File: config.mk
export PLATFORM = asap7
export DESIGN_NAME = at_command_tx
export DESIGN_NICKNAME = d
export VERILOG_FILES = /design/src/rtl/at_cmd_pkg.sv /design/src/rtl/at_cmd_rom.sv /design/src/rtl/at_command_tx.sv
export SDC_FILE = /design/constraint.sdc
export NUM_CORES = 1
export LEC_CHECK = 0
export ABC_AREA = 1
export BUFFER_PORTS_ARGS = -buffer_cell BUFx2_ASAP7_75t_R
export CAP_MARGIN = 20
export CORE_MARGIN = 0.5
export CORE_UTILIZATION = 41
export CORNER = BC
export DETAILED_ROUTE_END_ITERATION = 6
export SLEW_MARGIN = 40
export SYNTH_ARGS = -nofsm -noshare
export SYNTH_HDL_FRONTEND = slang
export SYNTH_HIERARCHICAL = 1
export SYNTH_MINIMUM_KEEP_SIZE = 0
export SYNTH_SLANG_ARGS = --single-unit
File: constraint.sdc
# times in ps, capacitances in fF
create_clock -name clk -period 595 [get_ports clk]
set_clock_uncertainty 10 [all_clocks]
set_input_delay 29.75 -clock clk [delete_from_list [all_inputs] [get_ports clk]]
set_output_delay 29.75 -clock clk [all_outputs]
set_load 2 [all_outputs]
File: src/rtl/at_cmd_pkg.sv
// at_cmd_pkg: shared definitions for the AT command transmitter.
//   - cmd_t      : cmd_sel encodings
//   - state_t    : transmitter FSM states
//   - LEN_*      : command lengths with and without the CR/LF terminator
//   - STR_*      : fixed command prefixes, left-justified in 64 bits
//   - nib2ascii  : 4-bit nibble to uppercase hex ASCII
// Optional feature macro: AT_CRLF_EN (append 8'h0D, 8'h0A to every command).
package at_cmd_pkg;

    typedef enum logic [1:0] {
        CMD_AT    = 2'd0,
        CMD_RESET = 2'd1,
        CMD_DISC  = 2'd2,
        CMD_CONN  = 2'd3
    } cmd_t;

    typedef enum logic [2:0] {
        ST_IDLE,
        ST_LOAD,
        ST_SEND,
        ST_GAP,
        ST_DONE
    } state_t;

    // Lengths without terminator.
    localparam logic [4:0] LEN_AT    = 5'd2;
    localparam logic [4:0] LEN_RESET = 5'd8;
    localparam logic [4:0] LEN_DISC  = 5'd8;
    localparam logic [4:0] LEN_CONN  = 5'd18;

    // Lengths with CR/LF terminator.
    localparam logic [4:0] LEN_AT_CRLF    = 5'd4;
    localparam logic [4:0] LEN_RESET_CRLF = 5'd10;
    localparam logic [4:0] LEN_DISC_CRLF  = 5'd10;
    localparam logic [4:0] LEN_CONN_CRLF  = 5'd20;

    // Fixed text part of CONNECT; the MAC hex digits follow it.
    localparam logic [4:0] PFX_CONN_LEN = 5'd6;

    localparam logic [7:0] ASCII_CR = 8'h0D;
    localparam logic [7:0] ASCII_LF = 8'h0A;

    // Prefix text, first character in bits [63:56], unused tail zeroed.
    localparam logic [63:0] STR_AT    = {"AT", 48'h0};
    localparam logic [63:0] STR_RESET = "AT+RESET";
    localparam logic [63:0] STR_DISC  = "AT+DISC?";
    localparam logic [63:0] STR_CONN  = {"AT+CON", 16'h0};

    function automatic logic [7:0] nib2ascii(input logic [3:0] n);
        if (n < 4'd10)
            return 8'h30 + {4'h0, n};
        else
            return 8'h41 + ({4'h0, n} - 8'd10);
    endfunction

    // Number of bytes taken from the STR_* prefix table.
    function automatic logic [4:0] prefix_len(input cmd_t c);
        case (c)
            CMD_AT:    return LEN_AT;
            CMD_RESET: return LEN_RESET;
            CMD_DISC:  return LEN_DISC;
            default:   return PFX_CONN_LEN;
        endcase
    endfunction

    // Command body length, excluding any terminator.
    function automatic logic [4:0] base_len(input cmd_t c);
        case (c)
            CMD_AT:    return LEN_AT;
            CMD_RESET: return LEN_RESET;
            CMD_DISC:  return LEN_DISC;
            default:   return LEN_CONN;
        endcase
    endfunction

    // Total number of bytes actually transmitted.
    function automatic logic [4:0] cmd_len(input cmd_t c);
`ifdef AT_CRLF_EN
        case (c)
            CMD_AT:    return LEN_AT_CRLF;
            CMD_RESET: return LEN_RESET_CRLF;
            CMD_DISC:  return LEN_DISC_CRLF;
            default:   return LEN_CONN_CRLF;
        endcase
`else
        return base_len(c);
`endif
    endfunction

endpackage

File: src/rtl/at_cmd_rom.sv
// at_cmd_rom: combinational byte lookup for the AT command strings.
// Ports:
//   cmd  : latched command select
//   idx  : byte index within the command (0 = first byte)
//   mac  : latched 48-bit peer address, mac[47:44] sent first
//   data : byte at position idx (8'h00 past the end of the command)
// Optional feature macro: AT_CRLF_EN (CR, LF appended after the body).
module at_cmd_rom
    import at_cmd_pkg::*;
(
    input  cmd_t        cmd,
    input  logic [4:0]  idx,
    input  logic [47:0] mac,
    output logic [7:0]  data
);

    logic [63:0] pfx_str [4];
    logic [7:0]  pfx_b   [4][8];
    logic [7:0]  hex_b   [12];
    logic [1:0]  cmd_i;
    logic [4:0]  plen;
    logic [3:0]  hex_sel;

    assign pfx_str[0] = STR_AT;
    assign pfx_str[1] = STR_RESET;
    assign pfx_str[2] = STR_DISC;
    assign pfx_str[3] = STR_CONN;

    // Unpack each prefix string into a byte table.
    genvar gi, gj;
    generate
        for (gj = 0; gj < 4; gj++) begin : g_pfx_cmd
            for (gi = 0; gi < 8; gi++) begin : g_pfx_byte
                assign pfx_b[gj][gi] = pfx_str[gj][63-8*gi -: 8];
            end
        end
        // MAC address as 12 hex characters, most significant nibble first.
        for (gi = 0; gi < 12; gi++) begin : g_hex
            assign hex_b[gi] = nib2ascii(mac[47-4*gi -: 4]);
        end
    endgenerate

    assign cmd_i = cmd;
    assign plen  = prefix_len(cmd);
    // Hex digit index for CONNECT bytes 6..17; modulo-16 arithmetic is exact there.
    assign hex_sel = idx[3:0] - 4'd6;

`ifdef AT_CRLF_EN
    logic [4:0] blen;
    assign blen = base_len(cmd);
`endif

    always_comb begin
        data = 8'h00;
        if (idx < plen) begin
            data = pfx_b[cmd_i][idx[2:0]];
        end else if (cmd == CMD_CONN && idx < LEN_CONN) begin
            data = hex_b[hex_sel];
        end
`ifdef AT_CRLF_EN
        else if (idx == blen) begin
            data = ASCII_CR;
        end else if (idx == blen + 5'd1) begin
            data = ASCII_LF;
        end
`endif
    end

endmodule

File: src/rtl/at_command_tx.sv
// at_command_tx: byte-serial AT command generator feeding a UART transmitter.
// Parameters:
//   GAP_CYCLES : idle cycles inserted after each non-final accepted byte
// Ports:
//   clk, rst   : clock, synchronous active-high reset
//   start      : send request, sampled only in IDLE
//   cmd_sel    : command select (AT / RESET / DISC / CONNECT), latched with start
//   mac        : CONNECT peer address, latched with start
//   tx_data    : byte to the UART transmitter
//   tx_valid   : tx_data valid; held with tx_data until tx_ready
//   tx_ready   : transmitter accepts the byte
//   busy       : high from the cycle after start is accepted until done ends
//   done       : one-cycle pulse after the last byte transfer
// Optional feature macro: AT_CRLF_EN (append CR/LF to every command).
module at_command_tx
    import at_cmd_pkg::*;
#(
    parameter int GAP_CYCLES = 0
) (
    input  logic        clk,
    input  logic        rst,
    input  logic        start,
    input  logic [1:0]  cmd_sel,
    input  logic [47:0] mac,
    output logic [7:0]  tx_data,
    output logic        tx_valid,
    input  logic        tx_ready,
    output logic        busy,
    output logic        done
);

    localparam logic [15:0] GAP_LAST = (GAP_CYCLES > 0) ? 16'(GAP_CYCLES - 1) : 16'd0;

    state_t      state_reg, state_next;
    cmd_t        cmd_reg, cmd_next;
    logic [47:0] mac_reg, mac_next;
    logic [4:0]  idx_reg, idx_next;
    logic [4:0]  len_reg, len_next;
    logic [15:0] gap_cnt_reg, gap_cnt_next;
    logic [7:0]  rom_byte;

    at_cmd_rom u_rom (
        .cmd  (cmd_reg),
        .idx  (idx_reg),
        .mac  (mac_reg),
        .data (rom_byte)
    );

    always_ff @(posedge clk) begin
        if (rst) begin
            state_reg   <= ST_IDLE;
            cmd_reg     <= CMD_AT;
            mac_reg     <= 48'h0;
            idx_reg     <= 5'd0;
            len_reg     <= 5'd0;
            gap_cnt_reg <= 16'd0;
        end else begin
            state_reg   <= state_next;
            cmd_reg     <= cmd_next;
            mac_reg     <= mac_next;
            idx_reg     <= idx_next;
            len_reg     <= len_next;
            gap_cnt_reg <= gap_cnt_next;
        end
    end

    always_comb begin
        state_next   = state_reg;
        cmd_next     = cmd_reg;
        mac_next     = mac_reg;
        idx_next     = idx_reg;
        len_next     = len_reg;
        gap_cnt_next = gap_cnt_reg;
        tx_data      = 8'h00;
        tx_valid     = 1'b0;
        done         = 1'b0;
        busy         = (state_reg != ST_IDLE);

        case (state_reg)
            ST_IDLE: begin
                if (start) begin
                    cmd_next   = cmd_t'(cmd_sel);
                    mac_next   = mac;
                    state_next = ST_LOAD;
                end
            end

            ST_LOAD: begin
                idx_next     = 5'd0;
                len_next     = cmd_len(cmd_reg);
                gap_cnt_next = 16'd0;
                state_next   = ST_SEND;
            end

            ST_SEND: begin
                // Data comes only from latched registers, so it is stable during a stall.
                tx_valid = 1'b1;
                tx_data  = rom_byte;
                if (tx_ready) begin
                    if (idx_reg == len_reg - 5'd1) begin
                        state_next = ST_DONE;
                    end else begin
                        // Index advances now; it is not observed until SEND resumes.
                        idx_next = idx_reg + 5'd1;
                        if (GAP_CYCLES > 0) begin
                            gap_cnt_next = 16'd0;
                            state_next   = ST_GAP;
                        end
                    end
                end
            end

            ST_GAP: begin
                if (gap_cnt_reg == GAP_LAST) begin
                    state_next = ST_SEND;
                end else begin
                    gap_cnt_next = gap_cnt_reg + 16'd1;
                end
            end

            ST_DONE: begin
                done       = 1'b1;
                state_next = ST_IDLE;
            end

            default: begin
                state_next = ST_IDLE;
            end
        endcase
    end

endmodule

==> results of run 1 <==
-- repair_timing --
action	CTS	global route
endpoints found under the hold margin	50	7
hold buffers	94	7
setup endpoints to repair	0	0
setup buffers	0	0
-- power breakdown --
part | switching (mW) | internal [mW]
sequential | 0.0233 | 0.241
combinational | 0.180 | 0.134
clock | 0.0762 | 0.0687
total | 0.279 | 0.444
-- routing by layer --
layer  wire length [µm]  track usage (%)
M7                    0                0
M6                    0                0
M5                   38             2.24
M4                  101             2.39
M3                  918             19.5
M2                  730             20.7
-- stage by stage --
step / utilization [%] / power [mW]
after floorplan: - / 0.533
after global placement: 43.8 / 0.564
after detailed placement: 43.8 / 0.565
final: 48.6 / 0.723
after CTS: 48.1 / 0.720
after global routing: 48.6 / 0.748
-- path summary, 6_finish.rpt --
check	from	slack (ps)	endpoint	depth (start not counted)
setup reg to reg	state_reg[1]	339	gap_cnt_reg[3]	7
hold / removal	rst	4	gap_cnt_reg[14]	2
hold reg to reg	len_reg[4]	37	len_reg[4]	2
setup / recovery	idx_reg[1]	184	tx_data[4]	8
-- area by class of cell --
cell class / count / area share [%]
multi-input cells: 518 / 54.5
flip-flops and latches: 77 / 22.3
repair buffers: 167 / 12.7
inverters: 123 / 5.55
well taps: 106 / 3.07
clock buffers: 12 / 1.53
clock inverters: 4 / 0.333
tie cells: 1 / 0.0434
-- layout by cell type (no fill, tap or decap), types with 6 or more instances in the layout --
cell and count:
OA21x2 11, INVx1 112, NAND3x1 13, NAND2x1 105
AOI21x1 55, OR2x2 7, OA211x2 54, NOR2x1 73
NOR3x1 6, DFFHQNx1 77, INVx2 9, XNOR2x2 6
AND3x1 19, XOR2x2 11, OAI21x1 61, AND4x1 7
AO21x1 24, BUFx2 165, AND2x2 29, NOR2x2 6
BUFx4 9
-- logic make-up after synthesis --
kind of cell	Yosys count
xor gates and xnor gates	17
buffers and inverters	160
other	1
and+or+nand+nor	282
DFF	77
AOI/OAI and AO/OA	219
==> run_results.csv, run 1 <==
group,metric,value,unit
global_route,grt_pass1_wl,2.96,mm
sta,fin_ws,184,ps
sta,slew_headroom,54.9,%
synthesis,synthTopCellsByArea,"DFFHQNx1, NAND2x1, OAI21x1",
detailed_routing,avgRoutedWirePerCell,1.77,µm
detailed_routing,drt_iter0_markers,119,
sta,period_needed,411,ps
synthesis,ys_top_cells_by_count,"INVx1, NAND2x1, DFFHQNx1",
clocking,htree_levels,3,
clocking,path_clk_slew,19,ps
power_and_ir_drop,p_per_area,7180,mW/mm²
finish,final_cells,1008,
global_route,grt_max_degree,56,
detailed_routing,routed_via_density,6.56,
sta,worst_hold_slack,3.57,ps
setup_path,path_delay_family,"simple AND/OR/NAND/NOR gates",
power_and_ir_drop,p_leak,63.8,nW
finish,fillCellCount,1101,
setup_path,crit_chain,"INVx1, NOR2x1, AND2x2, OR4x1, AND2x2, OAI21x1, AND2x2, BUFx2",
detailed_routing,num_vias,6609,
setup_path,startpoint_type,"flop",
floorplanning,die_area,241,µm²
clocking,clock_latency,49,ps
sta,tightest_slew,144,ps
synthesis,avgSynthCellArea,0.114,µm²
place,port_buffers,63,
synthesis,yosysSeqAreaShare,26.0,%
synthesis,yosys.area.top_type,"DFFHQNx1",
synthesis,yosys_register_bits,77,
synthesis,yosys.area_share.simple,31.1,%
synthesis,synth_flop_cell,"DFFHQNx1",
floorplanning,io_pins,65,
synthesis,yosys_warnings,33,
sta,slew_violations,0,
sta,rsz0062_at_grt,"no",
outcome,status,"finished clean",
finish,insertedDiodeCount,0,
synthesis,synth_nets,810,
synthesis,synthCells,756,
sta,setup_tns,0,ps
detailed_routing,ant_nets,0,
setup_path,crit_path_max_fanout,15,
finish,fin_nets,951,
min_path,hold_class,"in2reg",
floorplanning,die_x,15.5,µm
floorplanning,core.rowCount,53,
finish,largest_reg_flops,48,
setup_path,cp_slowest_stage_delay,75,ps
finish,drive_above_1_share,36.9,%
sta,hold_violations,0,
setup_path,end_kind,"output port",
floorplanning,die_h,15.5,µm
synthesis,synth_top_area_share,26.0,%
finish,syn_to_final_growth,16.4,%
global_route,track_usage,9.26,%
setup_path,critPathBufInv,2,
setup_path,worstPathRequired,555,ps
floorplanning,start_util,41.8,%
synthesis,ys_async_sr_fraction,0,%
sta,setup_viol,0,
synthesis,synth.cell_area,86.5,µm²
clocking,cts_root_buffer,"BUFx4",
detailed_routing,drtPass1Iterations,3,
global_route,grt_pass1_vias,6531,
clocking,clk_path_buf_depth,2,
setup_path,crit_type,"reg2out",
synthesis,synthAdderAreaFrac,0,%
setup_path,crit_arrival,371,ps
finish,ff_latch_area,22.5,µm²
global_route,overflow,0,
synthesis,ys_types,41,
setup_path,cpMostUsedCell,"AND2x2",
finish,postLayoutCellArea,101,µm²
synthesis,synth_most_common_cell,"INVx1",
finish,multiInputGateArea,54.9,µm²
clocking,cts_resized,0,
synthesis,synth_compound_area_share,29.1,%
sta,fin_crit_sh,69.1,%
place,gp_congestion,0.609,
setup_path,crit_slowest_cell,"INVx1",
clocking,cts_tree,"built",
place,dp.cells,889,
clocking,cts.sinks,77,
detailed_routing,drt_drc_violations_left,0,
place,hpwl,1.33,mm
detailed_routing,routed_wirelength,1.79,mm
place,placed_area,90.8,µm²
job,drv_cap,0,
power_and_ir_drop,irDropWorstVdd,0.00230,V
synthesis,synth_xor_area_share,3.15,%
floorplanning,core,207,µm²
place,place_ws,242,ps
clocking,cts_buffers,9,
sta,max_freq,2430,MHz
synthesis,synth_comb_area_leader,"simple AND/OR/NAND/NOR gates",
No activity file was read; power rests on OpenSTA's default activity.
==> run 2: changes to the inputs <==
Clock period 595 ps to 372 ps, I/O delays scaled along.
==> run 2 against run 1 <==
  * Clock power grew 39%
  * Worst setup slack got worse by 170 ps
  * First-iteration DRC count increased by 17%
  * Clock-buffer cell count rose by 1
  * Global-route usage down 0.051 points
  * Critical path type unchanged
  * Largest cell class unchanged
==> run_results.csv, run 2 (synthesis gave the netlist of run 1 again) <==
group,metric,value,unit
outcome,status,"finished clean",
sta,period_needed,360,ps
clocking,cts_buffers,9,
floorplanning,die_x,15.5,µm
global_route,overflow,0,
clocking,cts_root_buffer,"BUFx4",
setup_path,worstPathRequired,343,ps
sta,worst_hold_slack,1.51,ps
finish,largest_reg_flops,48,
global_route,grt_max_degree,53,
setup_path,crit_chain,"INVx2, NOR2x1, AND2x2, OR4x1, AND2x2, OAI21x1, AND2x2, BUFx2",
setup_path,cpMostUsedCell,"AND2x2",
clocking,path_clk_slew,20,ps
clocking,clk_path_buf_depth,2,
sta,slew_headroom,63.7,%
setup_path,crit_type,"reg2out",
clocking,cts_resized,0,
floorplanning,core.rowCount,53,
sta,slew_violations,0,
sta,setup_viol,0,
min_path,worst_hold_startpoint,"mac[25]",
finish,layout_common_cells,"BUFx2, INVx1, NAND2x1",
detailed_routing,drt_drc_violations_left,0,
floorplanning,core,207,µm²
setup_path,cp_slowest_stage_delay,54,ps
floorplanning,start_util,41.8,%
detailed_routing,drt_iter0_markers,139,
setup_path,reg2reg_slack,115,ps
clocking,cts.sinks,77,
detailed_routing,num_vias,6658,
job,drv_cap,0,
power_and_ir_drop,total_power,1.12,mW
floorplanning,die_h,15.5,µm
place,hpwl,1.30,mm
detailed_routing,wl_m2,709,µm
detailed_routing,wl_m3,938,µm
detailed_routing,drtPass1Iterations,3,
finish,fillCellCount,1115,
clocking,clock_latency,48,ps
sta,rsz0062_at_grt,"no",
detailed_routing,routed_wirelength,1.77,mm
power_and_ir_drop,p_per_area,11000,mW/mm²
detailed_routing,ant_nets,0,
finish,syn_to_final_growth,18.2,%
clocking,cts_tree,"built",
sta,hold_violations,0,
detailed_routing,avgRoutedWirePerCell,1.70,µm
floorplanning,die_area,241,µm²
detailed_routing,wl_m4,79,µm
sta,setup_tns,0,ps
clocking,htree_levels,3,
setup_path,r2r-start,"state_reg[1]",
setup_path,crit_path_max_fanout,20,
finish,insertedDiodeCount,0,
sta,tightest_slew,116,ps
place,gp_congestion,0.622,
sta,fin_crit_sh,96.7,%
finish,mostFrequentLayoutCell,"BUFx2",
setup_path,startpoint_type,"flop",
place,port_buffers,63,
setup_path,crit_arrival,331,ps
min_path,hold_class,"in2reg",
min_path,hold_depth,4,
setup_path,worstRegToRegCells,7,
setup_path,crit_slowest_cell,"DFFHQNx1",
finish,drive_above_1_share,38.9,%
global_route,grt_pass1_wl,2.93,mm
sta,max_freq,2780,MHz
setup_path,end_kind,"output port",
setup_path,r2r_end,"gap_cnt_reg[3]",
min_path,min_to,"mac_reg[25]",
detailed_routing,routed_via_density,6.41,
global_route,track_usage,9.21,%
power_and_ir_drop,p_leak,64.3,nW
power_and_ir_drop,irDropWorstVdd,0.00256,V
finish,fin_nets,982,
floorplanning,io_pins,65,
global_route,grt_pass1_vias,6521,
run 2: worst max-delay path by stage:
| stage | start | endpoint | slack, ps | depth (start not counted) |
|---|---|---|---|---|
| 6_report | idx_reg[0] | tx_data[5] | 12 | 8 |
| 5_1_grt | idx_reg[0] | tx_data[5] | 2 | 8 |
| 4_1_cts | idx_reg[0] | tx_data[5] | 17 | 8 |
| 3_5_place_dp | idx_reg[0] | tx_data[5] | 73 | 8 |
| 3_3_place_gp | idx_reg[0] | tx_data[0] | 78 | 10 |
| 2_1_floorplan | idx_reg[1] | tx_data[6] | 124 | 11 |
run 2: cell type report:
class	instances	area, µm²	area share [%]
well taps	106	3.09	3.02
clock inverters	3	0.219	0.214
clock buffers	13	1.34	1.31
tie cells	1	0.0437	0.0428
inverters	123	5.57	5.45
flip-flops and latches	77	22.5	22.0
multi-input cells	518	54.9	53.7
repair buffers	198	14.6	14.3
run 2: worst max-delay path, delay by kind of cell, from the launching register on:
kind | cells | cell delay, ps
simple gates | 5 | 149
flops | 1 | 54
buf+inv | 2 | 61
compound gates | 1 | 9
run 2: where the power goes:
part / leakage [nW] / internal (mW) / total (mW) / switching [mW]
registers: 12.5 / 0.386 / 0.423 / 0.0372
logic: 50.6 / 0.212 / 0.497 / 0.286
clock network: 1.14 / 0.0847 / 0.202 / 0.117
run 2: repair_timing:
action,in CTS,in global routing
hold buffers,104,24
hold endpoints to repair,66,24
setup buffers,0,0
run 2: metal layers:
layer | vias up | part of all wire, % | track usage (%)
M1 | 2812 | - | -
M2 | 3557 | 40 | 20.3
M3 | 239 | 53 | 19.9
M4 | 50 | 4.5 | 2.05
M5 | 0 | 2.4 | 2.17
M6 | 0 | 0 | 0
M7 | - | 0 | 0
run 2: per-stage QoR:
step	utilization [%]	cell area (µm²)	instances	setup WS, ps
floorplan	-	86.5	756	124
global placement	44.1	91.3	895	78.2
detailed placement	44.1	91.3	895	73.3
CTS	48.5	100	1015	17.5
global route	49.4	102	1039	2.07
finish	49.4	102	1039	12.2
==> run 3: changes to the inputs <==
Settings changed: CORE_UTILIZATION 41 to 55, PLACE_DENSITY set to 0.8.
==> run 3 against run 2 <==
  * Die area shrank 24%
  * Cell count fell by 2.1%
  * Clock power grew 28%
  * Non-clock buffer count down 8
  * Global-route usage up 3.0 points
  * Critical path type unchanged
==> run_results.csv, run 3 (synthesis gave the netlist of run 1 again) <==
group,metric,value,unit
clocking,cts_setup_buffers,0,
finish,mostFrequentLayoutCell,"BUFx2",
finish,syn_to_final_growth,17.8,%
setup_path,crit_arrival,328,ps
sta,slew_headroom,61.1,%
detailed_routing,routed_via_density,6.69,
place,gp_congestion,0.617,
place,port_buffers,63,
floorplanning,io_pins,65,
detailed_routing,num_vias,6803,
sta,period_needed,357,ps
sta,fin_crit_sh,95.9,%
sta,setup_viol,0,
sta,slew_violations,0,
finish,drive_above_1_share,38.5,%
sta,setup_tns,0,ps
global_route,grt_max_degree,56,
detailed_routing,avgRoutedWirePerCell,1.71,µm
finish,largest_reg_flops,48,
setup_path,crit_slowest_cell,"DFFHQNx1",
detailed_routing,highest_layer,"M5",
sta,max_freq,2800,MHz
sta,tightest_slew,124,ps
detailed_routing,ant_nets,0,
global_route,grt_pass1_wl,2.91,mm
place,placed_area,90.8,µm²
finish,postLayoutCellArea,102,µm²
floorplanning,core.rowCount,46,
clocking,clk_path_buf_depth,2,
floorplanning,die_area,183,µm²
power_and_ir_drop,irDropWorstVdd,0.00333,V
detailed_routing,drt_iter0_markers,129,
sta,worst_hold_slack,2.16,ps
detailed_routing,drtPass1Iterations,4,
setup_path,crit_type,"reg2out",
detailed_routing,wl_m3,939,µm
clocking,htree_levels,3,
floorplanning,die_h,13.5,µm
place,hpwl,1.28,mm
clocking,clock_latency,49,ps
setup_path,worstPathRequired,343,ps
setup_path,startpoint_type,"flop",
floorplanning,core,155,µm²
detailed_routing,drt_drc_violations_left,0,
setup_path,cp_slowest_stage_delay,54,ps
job,drv_cap,0,
floorplanning,start_util,55.8,%
setup_path,crit_chain,"INVx2, INVx3, NOR2x2, NAND2x1, NAND2x1, OR4x1, AND2x2, OAI21x1, AND2x2, BUFx2",
detailed_routing,wl_m4,131,µm
setup_path,crit_path_max_fanout,20,
power_and_ir_drop,total_power,1.18,mW
clocking,cts_root_buffer,"BUFx4",
global_route,grt_pass1_vias,6691,
global_route,overflow,0,
clocking,cts_tree,"built",
setup_path,end_kind,"output port",
detailed_routing,routed_wirelength,1.74,mm
sta,rsz0062_at_grt,"no",
global_route,track_usage,12.2,%
clocking,cts_buffers,9,
clocking,cts.sinks,77,
finish,insertedDiodeCount,0,
sta,hold_violations,0,
outcome,status,"finished clean",
power_and_ir_drop,p_leak,64.7,nW
floorplanning,die_x,13.5,µm
finish,layout_common_cells,"BUFx2, INVx1, NAND2x1",
power_and_ir_drop,p_per_area,11600,mW/mm²
finish,fin_nets,974,
min_path,hold_class,"in2reg",
clocking,path_clk_slew,20,ps
detailed_routing,wl_m2,626,µm
-- run 3: cell types whose count changed in the layout (fill, tap and decap cells not counted) --
| cell | delta |
|---|---|
| BUFx3 | -3 |
| INVx5 | +1 |
| INVx1 | -1 |
| BUFx12 | +2 |
| BUFx24 | +1 |
| BUFx2 | -7 |
| BUFx6f | +1 |
| BUFx4f | -2 |
-- run 3: worst paths after layout --
check	startpoint	end	slack, ps	cells past startpoint
max	idx_reg[0]	tx_data[5]	15	10
max reg2reg	state_reg[1]	gap_cnt_reg[3]	117	7
min	mac[37]	mac_reg[37]	2	4
min reg2reg	gap_cnt_reg[5]	gap_cnt_reg[5]	37	1
-- run 3: power breakdown --
part           total (mW)  internal [mW]  switching, mW
Sequential          0.423          0.386         0.0375
Clock               0.259          0.141          0.118
Combinational       0.502          0.212          0.290
-- run 3: through the flow --
step                      utilization [%]  setup slack (ps)  cells
after floorplan                         -               124    756
after detailed placement             58.6              64.3    879
after CTS                            65.0              9.99   1001
after global placement               58.6              66.7    879
after global routing                 65.8              4.02   1017
final                                65.8              15.4   1017
-- run 3: per-layer routing --
layer / global-route usage, % / up-vias
M1: - / 2796
M2: 26.0 / 3626
M3: 26.8 / 320
M4: 3.05 / 61
M5: 2.77 / 0
M6: 0 / 0
M7: 0 / -
-- run 3: worst max-delay path, delay by kind of cell, from the launching register on --
family | cells | cell delay, ps
AND/OR/NAND/NOR | 6 | 115
flip-flops | 1 | 54
buffers and inverters | 3 | 91
AO/OA/AOI/OAI | 1 | 9
-- run 3: final cells by class --
class / instances / area (µm²)
Clock buffer: 13 / 1.94
Fill cell: 791 / 53.0
Multi-Input combinational cell: 518 / 54.9
Timing Repair Buffer: 190 / 14.0
Sequential cell: 77 / 22.5
Clock inverter: 3 / 0.248
Tap cell: 92 / 2.68
Inverter: 123 / 5.60
Tie cell: 1 / 0.0437
-- run 3: timing repair --
action | 4_1_cts | 5_1_grt
setup endpoints to repair | 0 | 7
hold buffers | 106 | 16
endpoints found under the hold margin | 66 | 16
gates resized for setup | 0 | 2
